--- src/rtl/video_timing_pkg.sv ---
// Shared timing constants and sync polarity encoding for the raster generator.
// Defaults describe 640x480@60 with a 25 MHz pixel clock.
package video_timing_pkg;

   localparam int DEF_H_ACTIVE = 640;
   localparam int DEF_H_FP     = 16;
   localparam int DEF_H_SYNC   = 96;
   localparam int DEF_H_BP     = 48;
   localparam int DEF_V_ACTIVE = 480;
   localparam int DEF_V_FP     = 10;
   localparam int DEF_V_SYNC   = 2;
   localparam int DEF_V_BP     = 33;

   localparam int DEF_H_TOTAL = DEF_H_ACTIVE + DEF_H_FP + DEF_H_SYNC + DEF_H_BP;
   localparam int DEF_V_TOTAL = DEF_V_ACTIVE + DEF_V_FP + DEF_V_SYNC + DEF_V_BP;

   localparam int CNT_W  = 10;
   localparam int DIV_W  = 2;
   localparam int LINE_W = 9;

   typedef enum logic {
      SYNC_ACTIVE_LOW  = 1'b0,
      SYNC_ACTIVE_HIGH = 1'b1
   } sync_pol_e;

   // Drive the active level inside the sync window, the idle level elsewhere.
   function automatic logic sync_level(input logic in_window, input sync_pol_e pol);
      return in_window ? logic'(pol) : ~logic'(pol);
   endfunction

endpackage

--- src/rtl/video_timing_axis.sv ---
// One raster axis: wrapping position counter plus next-position window decode.
// The next-state position is exported so the parent can register its outputs in step.
module timing_axis
   import video_timing_pkg::*;
#(
   parameter int TOTAL      = DEF_H_TOTAL,
   parameter int ACTIVE     = DEF_H_ACTIVE,
   parameter int SYNC_START = DEF_H_ACTIVE + DEF_H_FP,
   parameter int SYNC_END   = DEF_H_ACTIVE + DEF_H_FP + DEF_H_SYNC
) (
   input  logic             clk,
   input  logic             rst,
   input  logic             step,
   output logic [CNT_W-1:0] cnt_d,
   output logic             wrap,
   output logic             active_d,
   output logic             sync_d
);

   logic [CNT_W-1:0] cnt_q;

   always_comb begin
      wrap  = step && (cnt_q == CNT_W'(TOTAL - 1));
      cnt_d = cnt_q;
      if (step) begin
         cnt_d = wrap ? '0 : cnt_q + CNT_W'(1);
      end
      active_d = (cnt_d < CNT_W'(ACTIVE));
      sync_d   = (cnt_d >= CNT_W'(SYNC_START)) && (cnt_d < CNT_W'(SYNC_END));
   end

   // Parked on the last position so the first step lands on zero.
   always_ff @(posedge clk) begin
      if (rst) begin
         cnt_q <= CNT_W'(TOTAL - 1);
      end else begin
         cnt_q <= cnt_d;
      end
   end

endmodule

--- src/rtl/video_timing.sv ---
// Raster timing generator: composer strobes plus VGA sync / data enable.
// Every output is registered from the next-state counters, so it moves with them.
module video_timing
   import video_timing_pkg::*;
#(
   parameter int H_ACTIVE = DEF_H_ACTIVE,
   parameter int H_FP     = DEF_H_FP,
   parameter int H_SYNC   = DEF_H_SYNC,
   parameter int H_BP     = DEF_H_BP,
   parameter int V_ACTIVE = DEF_V_ACTIVE,
   parameter int V_FP     = DEF_V_FP,
   parameter int V_SYNC   = DEF_V_SYNC,
   parameter int V_BP     = DEF_V_BP,
   parameter int PIX_DIV  = 1,
   parameter int SYNC_POL = 0
) (
   input  logic              clk,
   input  logic              rst,
   input  logic              enable,
   output logic [LINE_W-1:0] display_line_idx,
   output logic              display_start_of_screen,
   output logic              display_start_of_line,
   output logic              display_next_pixel,
   output logic              display_active,
   output logic              vga_hsync,
   output logic              vga_vsync
);

   localparam int H_TOTAL = H_ACTIVE + H_FP + H_SYNC + H_BP;
   localparam int V_TOTAL = V_ACTIVE + V_FP + V_SYNC + V_BP;
   localparam sync_pol_e POL = sync_pol_e'(SYNC_POL[0]);
   localparam logic SYNC_IDLE = ~logic'(POL);

   logic [DIV_W-1:0]  div_cnt_q, div_cnt_d;
   logic              pix_en;
   logic [CNT_W-1:0]  h_cnt_d, v_cnt_d, next_line;
   logic              h_wrap, v_wrap;
   logic              h_active, v_active, h_sync, v_sync;

   logic [LINE_W-1:0] line_idx_q, line_idx_d;
   logic              sos_q, sos_d, sol_q, sol_d, next_pix_q, next_pix_d;
   logic              active_q, active_d, hsync_q, hsync_d, vsync_q, vsync_d;

   always_comb begin
      pix_en    = enable && (div_cnt_q == DIV_W'(PIX_DIV - 1));
      div_cnt_d = div_cnt_q;
      if (enable) begin
         div_cnt_d = pix_en ? '0 : div_cnt_q + DIV_W'(1);
      end
   end

   timing_axis #(
      .TOTAL      (H_TOTAL),
      .ACTIVE     (H_ACTIVE),
      .SYNC_START (H_ACTIVE + H_FP),
      .SYNC_END   (H_ACTIVE + H_FP + H_SYNC)
   ) u_h_axis (
      .clk      (clk),
      .rst      (rst),
      .step     (pix_en),
      .cnt_d    (h_cnt_d),
      .wrap     (h_wrap),
      .active_d (h_active),
      .sync_d   (h_sync)
   );

   timing_axis #(
      .TOTAL      (V_TOTAL),
      .ACTIVE     (V_ACTIVE),
      .SYNC_START (V_ACTIVE + V_FP),
      .SYNC_END   (V_ACTIVE + V_FP + V_SYNC)
   ) u_v_axis (
      .clk      (clk),
      .rst      (rst),
      .step     (h_wrap),
      .cnt_d    (v_cnt_d),
      .wrap     (v_wrap),
      .active_d (v_active),
      .sync_d   (v_sync)
   );

   always_comb begin
      sol_d      = pix_en && (h_cnt_d == '0);
      sos_d      = v_wrap;
      next_pix_d = pix_en && h_active && v_active;
      active_d   = enable && h_active && v_active;
      hsync_d    = sync_level(enable && h_sync, POL);
      vsync_d    = sync_level(enable && v_sync, POL);

      // Renderers run one line ahead: report the line that follows the new one.
      next_line  = (v_cnt_d == CNT_W'(V_TOTAL - 1)) ? '0 : v_cnt_d + CNT_W'(1);
      line_idx_d = line_idx_q;
      if (sol_d) begin
         line_idx_d = (next_line < CNT_W'(V_ACTIVE)) ? next_line[LINE_W-1:0] : '0;
      end
   end

   always_ff @(posedge clk) begin
      if (rst) begin
         div_cnt_q  <= '0;
         line_idx_q <= '0;
         sos_q      <= 1'b0;
         sol_q      <= 1'b0;
         next_pix_q <= 1'b0;
         active_q   <= 1'b0;
         hsync_q    <= SYNC_IDLE;
         vsync_q    <= SYNC_IDLE;
      end else begin
         div_cnt_q  <= div_cnt_d;
         line_idx_q <= line_idx_d;
         sos_q      <= sos_d;
         sol_q      <= sol_d;
         next_pix_q <= next_pix_d;
         active_q   <= active_d;
         hsync_q    <= hsync_d;
         vsync_q    <= vsync_d;
      end
   end

   assign display_line_idx        = line_idx_q;
   assign display_start_of_screen = sos_q;
   assign display_start_of_line   = sol_q;
   assign display_next_pixel      = next_pix_q;
   assign display_active          = active_q;
   assign vga_hsync               = hsync_q;
   assign vga_vsync               = vsync_q;

endmodule

--- config.mk ---
export PLATFORM = ihp-sg13g2
export DESIGN_NAME = video_timing
export DESIGN_NICKNAME = d
export VERILOG_FILES = /design/src/rtl/video_timing_pkg.sv /design/src/rtl/video_timing_axis.sv /design/src/rtl/video_timing.sv
export SDC_FILE = /design/constraint.sdc
export NUM_CORES = 1
export LEC_CHECK = 0
export ABC_CLOCK_PERIOD_IN_PS = 1550
export BUFFER_PORTS_ARGS = -buffer_cell sg13g2_buf_2
export CORE_MARGIN = 20
export CORE_UTILIZATION = 50
export DETAILED_ROUTE_END_ITERATION = 12
export PLACE_DENSITY_LB_ADDON = 0.3
export SYNTH_ARGS = -nofsm -noshare
export SYNTH_HDL_FRONTEND = slang
export SYNTH_SLANG_ARGS = --single-unit
export TNS_END_PERCENT = 5
--- constraint.sdc ---
create_clock -name clk -period 1.55 [get_ports clk]
set_input_delay 0.31 -clock clk [delete_from_list [all_inputs] [get_ports clk]]
set_output_delay 0.31 -clock clk [all_outputs]
set_load 0.01 [all_outputs]
==> impl_results.md, run 1 <==
* Status: finished, violations left
* Failing checks: negative setup slack
* R2R Path End: u_h_axis.cnt_q[1]$_SDFF_PP1_
* GR Util All Layers at 6.18%
* Total gr overflow at 0
* Clock Latency Late Sink at 0.23 ns
* Netlist cell types at 34
* Setup Crit Path Kind: reg2reg
* Worst Skew at 0.00707 ns
* Placed cells at 341
* Largest family of logic cells by synthesized area: simple AND/OR/NAND/NOR gates
* P_leak at 168 nW
* DRC Markers at 0
* Post-synth top area share at 46.5%
* Final period util at 103%
* Synthesized instance count at 249
* Min-Delay Path Depth at 2
* # clock sinks at 37
* Hold endpoint: div_cnt_q[1]$_SDFFE_PP0P_
* Fmax at 626 MHz
* Per-cell routed wire length at 19.6 um
* Primary FF master, synth: dfrbpq_1
* Compound-Gate Fraction of Synth Area at 11.1%
* Post-synthesis mux area share at 0.465%
* Initial core utilization at 53.4%
* MaxCap Viol Count at 0
* Pre-CTS setup slack at -0.154 ns
* Detailed router's first-iteration violation count at 137
* Dpl hpwl at 5550 um
* RSZ-0062 raised after global routing: yes
* Xor/xnor cell area share of the yosys netlist at 7.07%
* Drt pass-1 iters at 4
* CTS tree: built
* Peak VDD IR at 0.00401 V
* First-pass GRT wire length at 11300 um
* Endpoints failing hold at 0
* Antenna Nets Post-Route at 0
* Hold slack at 0.240 ns
* Share of cells above drive strength 1 at 12.9%
* Core ar. at 7300 um2
* Ranking of synthesized cells by area: dfrbpq_1 (46%), o21ai_1 (5.4%), nand2_1 (5.2%), nand3_1 (4.0%), nor2_1 (3.7%)
* Req. time, crit path at 1.66 ns
* Syn avg cell area at 15.7 um2
* Hold_sp: rst
* Synth area leader: dfrbpq_1
* Final WS setup at -0.0469 ns
* Fin nets at 381
* Clk pin slew, worst setup/hold paths at 0.04 ns
* Synthesized area at 3900 um2
* Largest net degree at the start of global routing at 9
* Die area at 16500 um2
* Critical path peak fanout at 4
* Slew margin rel. at 90.1%
* R2R depth at 18
* I/O Buffers at 17
* Max Buffers Root-to-Sink at 2
* Final Non-Filler Cells at 379
* PD cells at 436 nW/um2
* Vias in the first global route at 1990
* Die width at 128 um
* Max-fanout violation count at 0
* Pins Over Slew Limit at 0
* Ys Warns at 1
* Layout area overhead at 27.0%
* Arrival time at the worst endpoint at 1.71 ns
* Initial antenna violation count at 0
* R2r startpoint: u_h_axis.cnt_q[1]$_SDFF_PP1_
* Root cell of the clock tree: buf_4
* Well Taps at 0
* Diodes inserted at 0
* Simple-Gate Fraction of Synth Area at 29.6%
* Routed via count at 2106
* Max H-tree Level at 3
* Post-Route WL at 7420 um
* Final setup vio count at 3
* Total CTS buffers at 9
* Worst hold path class: in2reg
* Worst Max-Slew Pin Slew at 0.247 ns
* Die Height at 128 um
* Io pins at 18
* CP startpoint kind: register
* Placer Congestion at 0.453
* Number of core rows at 22
* R2R Setup Slk at -0.05 ns
* Via density at 5.56
* Most frequent cell after synthesis: dfrbpq_1
* Crit path time final at 1.60 ns
* Synth top cells by count: dfrbpq_1 (37), nand2_1 (28), o21ai_1 (23)
* Flip-flop and latch count after synthesis at 37
* Post-synthesis sequential area ratio at 46.5%
* Endpoint class of the critical path: register
==> what timing repair did <==
item | CTS | global route
endpoints found under the setup margin | 9 | 11
hold buffers | 0 | 0
pin swaps | 2 | 15
gates resized for setup | 1 | 7
gates cloned | 0 | 0
setup buffers | 2 | 24
==> worst max-delay path, cell delays in order, from the launching register on <==
cell      delay [ns]
dfrbpq_2        0.20
buf_1           0.07
buf_1           0.07
buf_1           0.08
buf_1           0.07
buf_1           0.07
buf_1           0.07
buf_1           0.07
buf_1           0.06
buf_1           0.07
buf_1           0.06
buf_1           0.07
buf_1           0.07
buf_1           0.07
buf_1           0.07
buf_1           0.06
buf_1           0.06
a21o_1          0.10
a21o_1          0.11
==> per-stage QoR <==
stage	util (%)	total power [mW]	area [um2]	setup TNS, ns
2_1_floorplan	-	1.60	4170	-0.000719
3_3_place_gp	62.6	1.70	4570	-0.442
3_5_place_dp	62.6	1.71	4570	-1.18
4_1_cts	65.0	2.14	4750	-0.00169
5_1_grt	67.8	2.26	4950	-0.958
6_report	67.8	2.16	4950	-0.0477
==> cell usage in the layout (no fill, tap or decap), types with 4 or more instances in the layout <==
cell type  instances
a21oi_1            8
a221oi_1           5
and2_1             6
and3_1             7
buf_1             70
buf_2             21
buf_4             11
dfrbpq_1          33
dfrbpq_2           4
inv_1             16
nand2_1           28
nand2b_1           5
nand3_1           17
nand4_1            7
nor2_1            20
nor2b_1            5
nor3_1             7
o21ai_1           23
tiehi             37
xnor2_1           10
xor2_1             9
==> cells by family (layout without fill, tap and decap cells) <==
| logic type | count (synthesis) | after routing |
|---|---|---|
| compound gates | 43 | 43 |
| xor+xnor | 19 | 19 |
| buf+inv | 24 | 118 |
| flops | 37 | 37 |
| mux | 1 | 1 |
| other cells | 1 | 37 |
| simple gates | 124 | 124 |
==> metal layers <==
layer | vias up | track usage, % | wire length [um]
Metal1 | 1118 | - | -
Metal3 | 88 | 8.58 | 2890
Metal2 | 895 | 17.2 | 4060
Metal4 | 5 | 0 | 420
Metal5 | - | 0 | 43
==> cell type report <==
class                      count  area, um2
fill                         382       2350
multi-input combinational    187       1920
sequential                    37       1820
timing repair buffer          93        728
tie                           37        269
clock buffer                   9        131
inverter                      13       70.8
clock inverter                 3       16.3
==> where the power goes <==
part / switching, mW / total (mW) / internal, mW
clock network: 0.209 / 0.427 / 0.218
logic: 0.216 / 0.372 / 0.156
registers: 0.0295 / 1.36 / 1.33
total: 0.455 / 2.16 / 1.70
==> registers in the layout, summed over array words and instances, names as in the netlist <==
name / cells
display_start_of_line: 1
vga_vsync: 1
display_next_pixel: 1
div_cnt_q: 2
u_h_axis.cnt_q: 10
vga_hsync: 1
u_v_axis.cnt_q: 10
display_line_idx: 9
display_start_of_screen: 1
display_active: 1
==> worst max path at each step <==
stage,startpoint,endpoint,slack [ns],depth (start not counted)
2_1_floorplan,u_h_axis.cnt_q[8]$_SDFF_PP1_,display_line_idx[1]$_SDFFE_PP0P_,-0.0002,7
3_3_place_gp,enable,display_line_idx[7]$_SDFFE_PP0P_,-0.09,9
3_5_place_dp,enable,display_line_idx[7]$_SDFFE_PP0P_,-0.15,10
4_1_cts,u_h_axis.cnt_q[4]$_SDFF_PP1_,display_line_idx[7]$_SDFFE_PP0P_,-0.002,9
5_1_grt,u_h_axis.cnt_q[1]$_SDFF_PP1_,u_h_axis.cnt_q[1]$_SDFF_PP1_,-0.14,18
6_report,u_h_axis.cnt_q[1]$_SDFF_PP1_,u_h_axis.cnt_q[1]$_SDFF_PP1_,-0.05,18
No activity file was read; power rests on OpenSTA's default activity.
==> run 2, diff against run 1 <==
--- a/config.mk
+++ b/config.mk
@@ -5,6 +5,7 @@
 export SDC_FILE = /design/constraint.sdc
 export NUM_CORES = 1
 export LEC_CHECK = 0
+export ABC_AREA = 1
 export ABC_CLOCK_PERIOD_IN_PS = 1550
 export BUFFER_PORTS_ARGS = -buffer_cell sg13g2_buf_2
 export CORE_MARGIN = 20
==> impl_results.md, run 2 <==
* Worst Max-Slew Pin Slew at 0.207 ns (-0.0401 ns)
* Final Non-Filler Cells at 410 (+8.2%)
* Xor/xnor cell area share of the yosys netlist at 2.85% (-4.2 points)
* Endpoint class of the critical path: register
* Via density at 5.06 (-9.0%)
* Commonest cells after routing, fill and taps aside: buf_1 (88), nand2_1 (47), tiehi (37)
* Critical path peak fanout at 4 (unchanged)
* R2R Setup Slk at -0.33 ns (-0.28 ns)
* Ranking of synthesized cells by area: dfrbpq_1 (51%), nand2_1 (12%), nor2_1 (6.7%), nand3_1 (4.6%), inv_1 (3.7%)
* Final WS setup at -0.330 ns (-0.283 ns)
* Final core occ at 74.5% (+6.7 points)
* Final setup vio count at 14 (+11)
* Primary FF master, synth: dfrbpq_1
* Initial core utilization at 53.5% (+0.12 points)
* First-pass GRT wire length at 11900 um (+5.3%)
* Arrival time at the worst endpoint at 1.99 ns (+0.28 ns)
* Max Buffers Root-to-Sink at 2 (unchanged)
* CP startpoint kind: register
* P_leak at 129 nW (-23%)
* Per-cell routed wire length at 18.4 um (-6.1%)
* Clock Latency Late Sink at 0.23 ns (about the same)
* Synthesized area at 3570 um2 (-8.5%)
* Die area at 15500 um2 (-5.9%)
* Synth area leader: dfrbpq_1
* Setup Crit Path Kind: reg2reg
* Die width at 124 um (-3.0%)
* Vias in the first global route at 2051 (+3.1%)
* Placed cells at 383 (+12%)
* CTS Hold Bufs at 0 (unchanged)
* Core ar. at 6670 um2 (-8.7%)
* Io pins at 18 (unchanged)
* Antenna Nets Post-Route at 0 (unchanged)
* Total CTS buffers at 9 (unchanged)
* Routed via count at 2074 (-1.5%)
* Fill cells at 325 (-15%)
* PD cells at 488 nW/um2 (+12%)
* Fmax at 532 MHz (-15%)
* Pins Over Slew Limit at 0 (unchanged)
* GR Util All Layers at 6.86% (+0.68 points)
* Layout area overhead at 39.2%
* Worst hold path class: in2reg
* Ys Warns at 1 (unchanged)
* CTS tree: built
* DR WL Metal3 at 3080 um (+6.6%)
* Drt pass-1 iters at 4 (unchanged)
* Post-Route WL at 7530 um (+1.6%)
* Final period util at 121% (+18 points)
* Syn avg cell area at 14.3 um2 (-8.5%)
* Netlist cell types at 24 (-29%)
* Number of core rows at 21 (-4.5%)
* Fin nets at 412 (+8.1%)
* Diodes inserted at 0 (unchanged)
* Commonest non-fill, non-tap cell in the layout: buf_1
* Largest family of logic cells by synthesized area: simple AND/OR/NAND/NOR gates
* Root cell of the clock tree: buf_4
* Clk pin slew, worst setup/hold paths at 0.04 ns (about the same)
* I/O Buffers at 17 (unchanged)
* Well Taps at 0 (unchanged)
* Most frequent cell after synthesis: nand2_1
* Flip-flop and latch count after synthesis at 37 (unchanged)
* Share of cells above drive strength 1 at 19.5% (+6.6 points)
* DRC Markers at 0 (unchanged)
* Synth top cells by count: nand2_1 (59), dfrbpq_1 (37), nor2_1 (33)
* Initial antenna violation count at 0 (unchanged)
* Total Power at 2.42 mW (+12%)
* Top sig layer: Metal4
* # clock sinks at 37 (unchanged)
* Dpl hpwl at 5600 um (+0.90%)
* Simple-Gate Fraction of Synth Area at 36.9% (+7.3 points)
* Reg area at 1820 um2 (-0.20%)
* MaxCap Viol Count at 0 (unchanged)
* Max H-tree Level at 3 (unchanged)
* Post-synthesis sequential area ratio at 50.8% (+4.3 points)
* Post-synthesis mux area share at 0% (-0.47 points)
* Post-synth top area share at 50.8% (+4.3 points)
* Status: finished, violations left
* Peak VDD IR at 0.00528 V (+32%)
* Slew margin rel. at 91.7% (+1.6 points)
* Max-fanout violation count at 0 (unchanged)
* Placer Congestion at 0.480 (+5.9%)
* Synthesized instance count at 249 (unchanged)
* RSZ-0062 raised after global routing: yes
* Endpoints failing hold at 0 (unchanged)
* Largest net degree at the start of global routing at 9 (unchanged)
* Post-route cell area at 4970 um2 (+0.29%)
* Metal4 wire length at 359 um (-15%)
* Failing checks: negative setup slack
* Worst Skew at 0.00410 ns (-0.00297 ns)
* Crit path time final at 1.88 ns (+0.283 ns)
* Req. time, crit path at 1.66 ns (about the same)
* Area of the multi-input gates at 1680 um2 (-12%)
* Total gr overflow at 0 (unchanged)
* Die Height at 124 um (-3.0%)
* Compound-Gate Fraction of Synth Area at 4.32% (-6.8 points)
* Cell Area, Placed at 4580 um2 (+0.20%)
* WL Metal2 at 4090 um (+0.76%)
* Detailed router's first-iteration violation count at 100 (-27%)
## run 2: logic make-up (layout without fill, tap and decap cells)
kind of cell,Yosys count,after routing
flip-flops,37,37
AO/OA/AOI/OAI,17,17
AND/OR/NAND/NOR,157,157
XOR/XNOR,7,7
other,1,37
buffers and inverters,30,155
## run 2: final timing paths
check                              startpoint                               end  cells past startpoint
min                                       rst      u_h_axis.cnt_q[7]$_SDFF_PP0_                      2
min reg2reg  display_line_idx[7]$_SDFFE_PP0P_  display_line_idx[7]$_SDFFE_PP0P_                      2
max              u_h_axis.cnt_q[9]$_SDFF_PP1_  display_line_idx[0]$_SDFFE_PP0P_                     15
max reg2reg      u_h_axis.cnt_q[9]$_SDFF_PP1_  display_line_idx[0]$_SDFFE_PP0P_                     15
## run 2: through the flow
step | worst slack (ns) | hold slack, ns | TNS [ns]
detailed placement | -0.401 | 0.292 | -4.63
CTS | -0.251 | 0.276 | -2.15
floorplan | -0.375 | 0.275 | -3.58
global route | -0.532 | 0.269 | -5.79
global placement | -0.317 | 0.287 | -3.41
finish | -0.330 | 0.286 | -3.09
## run 2: layout make-up
class | count | area share (%)
Sequential cell | 37 | 36.6
Clock inverter | 3 | 0.329
Multi-Input combinational cell | 181 | 33.9
Clock buffer | 9 | 2.63
Inverter | 26 | 2.92
Timing Repair Buffer | 117 | 18.3
Tie cell | 37 | 5.41
## run 2: what timing repair did
item	in CTS	in global routing
setup buffers	3	12
setup endpoints to repair	16	20
pin swaps	3	15
resized for setup	20	16
## run 2: power by group
part | total [mW] | switching (mW) | internal, mW
Clock | 0.437 | 0.219 | 0.218
Sequential | 1.37 | 0.0207 | 1.35
Combinational | 0.620 | 0.355 | 0.265
## run 2: worst max-delay path, stage by stage, from the launching register on
cell      delay (ns)
dfrbpq_1        0.19
nand2_1         0.06
nand3b_1        0.18
nor3_2          0.15
nand4_1         0.15
buf_4           0.12
nor3_2          0.12
nand3_1         0.13
nand2_1         0.08
nand2_1         0.07
nor2_2          0.08
inv_2           0.04
nand2_2         0.04
buf_1           0.07
nand4_1         0.17
a21oi_1         0.09
## run 2: layer usage
| metal | global-route usage [%] | vias to the layer above |
|---|---|---|
| Metal1 | - | 1107 |
| Metal2 | 18.0 | 900 |
| Metal3 | 10.4 | 67 |
| Metal4 | 0 | 0 |
| Metal5 | 0 | - |
==> run 3, diff against run 2 <==
--- a/config.mk
+++ b/config.mk
@@ -11,7 +11,8 @@
 export CORE_MARGIN = 20
 export CORE_UTILIZATION = 50
 export DETAILED_ROUTE_END_ITERATION = 12
-export PLACE_DENSITY_LB_ADDON = 0.3
+export PLACE_DENSITY = 0.73
+export SETUP_SLACK_MARGIN = 0.3
 export SYNTH_ARGS = -nofsm -noshare
 export SYNTH_HDL_FRONTEND = slang
 export SYNTH_SLANG_ARGS = --single-unit
==> impl_results.md, run 3 (synthesis results as in run 2) <==
* CP top delay family: simple AND/OR/NAND/NOR gates
* Final WS setup at -0.296 ns (+0.0338 ns)
* Critical path peak fanout at 4 (unchanged)
* Placed cells at 380 (-0.78%)
* Worst path cell trace: nor2_1 > nand3b_1 > nor3_2 > buf_2 > nand2_2 > nand2_1 > nand2_1 > nor2_2 > nand3_1 > nor2_2 > nand2_2 > nor2b_1 > nor2_1 > nand2_2 > nand2_2 > nor2_2 > nand3_1 > nand2_1
* Per-cell routed wire length at 17.1 um (-6.8%)
* Req. time, crit path at 1.66 ns (about the same)
* Dpl hpwl at 5360 um (-4.3%)
* Endpoints failing hold at 0 (unchanged)
* Crit path time final at 1.85 ns (-0.0338 ns)
* Worst Max-Slew Pin Slew at 0.224 ns (+0.0175 ns)
* Max H-tree Level at 3 (unchanged)
* Largest net degree at the start of global routing at 9 (unchanged)
* Most used cell, CP: nand2_2
* Die width at 124 um (unchanged)
* Arrival time at the worst endpoint at 1.96 ns (-0.03 ns)
* Post-Route WL at 6750 um (-10%)
* Final setup vio count at 14 (unchanged)
* Critical path buffers and inverters at 1 (-2)
* PD cells at 491 nW/um2 (+0.58%)
* Placer Congestion at 0.477 (-0.71%)
* Share of cells above drive strength 1 at 14.2% (-5.3 points)
* Fin nets at 396 (-3.9%)
* Cell Area, Placed at 4560 um2 (-0.48%)
* Final Non-Filler Cells at 394 (-3.9%)
* Worst Skew at 0.00611 ns (+0.00201 ns)
* Clock Latency Late Sink at 0.22 ns (about the same)
* Initial core utilization at 53.5% (unchanged)
* Max Buffers Root-to-Sink at 2 (unchanged)
* I/O Buffers at 17 (unchanged)
* Layout area overhead at 34.2%
* Detailed router's first-iteration violation count at 82 (-18%)
* Commonest non-fill, non-tap cell in the layout: buf_1
* CTS tree: built
* GR Util All Layers at 6.41% (-0.46 points)
* Number of core rows at 21 (unchanged)
* Endpoint class of the critical path: register
* Worst hold path class: in2reg
* P_leak at 136 nW (+5.1%)
* Io pins at 18 (unchanged)
* Antenna Nets Post-Route at 0 (unchanged)
* Fmax at 542 MHz (+1.8%)
* Initial antenna violation count at 0 (unchanged)
* CTS Hold Bufs at 0 (unchanged)
* CP startpoint kind: register
* Die area at 15500 um2 (unchanged)
* Max-fanout violation count at 0 (unchanged)
* Fill cells at 352 (+8.3%)
* Diodes inserted at 0 (unchanged)
* Peak VDD IR at 0.00429 V (-19%)
* Core ar. at 6670 um2 (unchanged)
* Post-route cell area at 4790 um2 (-3.6%)
* Routed via count at 1938 (-6.6%)
* Well Taps at 0 (unchanged)
* CP peak stage delay at 0.18 ns (about the same)
* RSZ-0062 raised after global routing: yes
* Root cell of the clock tree: buf_4
* Final core occ at 71.8% (-2.7 points)
* MaxCap Viol Count at 0 (unchanged)
* Setup Crit Path Kind: reg2reg
* First-pass GRT wire length at 11200 um (-6.1%)
* Crit-path slowest cell: dfrbpq_1
* Status: finished, violations left
* Drt pass-1 iters at 4 (unchanged)
* Vias in the first global route at 1987 (-3.1%)
* # clock sinks at 37 (unchanged)
* Clk pin slew, worst setup/hold paths at 0.04 ns (about the same)
* Total Power at 2.35 mW (-3.1%)
* Pins Over Slew Limit at 0 (unchanged)
* Commonest cells after routing, fill and taps aside: buf_1 (79), nand2_1 (54), dfrbpq_1 (37), tiehi (37), nor2_1 (32)
* Slew margin rel. at 91.0% (-0.70 points)
* Via density at 4.92 (-2.8%)
* Die Height at 124 um (unchanged)
* Failing checks: negative setup slack
* Total gr overflow at 0 (unchanged)
* DRC Markers at 0 (unchanged)
* Total CTS buffers at 9 (unchanged)
* Final period util at 119% (-2.2 points)
-- run 3: final timing paths --
check / startpoint / end / slack (ns) / depth (start not counted)
max reg2reg: u_h_axis.cnt_q[7]$_SDFF_PP0_ / display_line_idx[7]$_SDFFE_PP0P_ / -0.30 / 18
max: u_h_axis.cnt_q[7]$_SDFF_PP0_ / display_line_idx[7]$_SDFFE_PP0P_ / -0.30 / 18
min: rst / div_cnt_q[0]$_SDFFE_PP0P_ / 0.26 / 2
min reg2reg: display_line_idx[5]$_SDFFE_PP0P_ / display_line_idx[5]$_SDFFE_PP0P_ / 0.30 / 2
-- run 3: routing by layer --
| metal | vias to the layer above | GRT usage [%] | wire length (um) |
|---|---|---|---|
| Metal3 | 43 | 10.2 | 3030 |
| Metal4 | 0 | 0 | 275 |
| Metal5 | - | 0 | 0 |
| Metal1 | 1076 | - | - |
| Metal2 | 819 | 16.1 | 3450 |
-- run 3: where the power goes --
part	switching (mW)	internal, mW
registers	0.0206	1.35
clock network	0.223	0.218
logic	0.307	0.236
-- run 3: worst reg2reg max path, stage delays in order (launching register included) --
cell and delay [ns]:
dfrbpq_1 0.18, nor2_1 0.08, nand3b_1 0.16, nor3_2 0.16, buf_2 0.13, nand2_2 0.05, nand2_1 0.04, nand2_1 0.06
nor2_2 0.07, nand3_1 0.16, nor2_2 0.12, nand2_2 0.07, nor2b_1 0.06, nor2_1 0.05, nand2_2 0.04, nand2_2 0.07
nor2_2 0.10, nand3_1 0.09, nand2_1 0.04
-- run 3: final cells by class --
cell class	count	area, um2	area share [%]
clock buffers	9	131	2.73
clock inverters	3	16.3	0.341
inverters	26	145	3.03
multi-input cells	181	1620	33.9
flip-flops and latches	37	1810	37.9
tie cells	37	269	5.61
repair buffers	101	793	16.6
-- run 3: what timing repair did --
action | in CTS | in global routing
pin swaps | 5 | 2
gates resized for setup | 8 | 4
endpoints found under the setup margin | 25 | 28
setup buffers | 2 | 0
-- run 3: stage by stage --
step           setup slack (ns)  setup TNS (ns)  hold WS [ns]
2_1_floorplan            -0.375           -3.58         0.275
4_1_cts                  -0.281           -2.83         0.253
3_5_place_dp             -0.493           -5.65         0.295
5_1_grt                  -0.495           -6.02         0.245
3_3_place_gp             -0.314           -3.83         0.286
6_report                 -0.296           -2.77         0.260
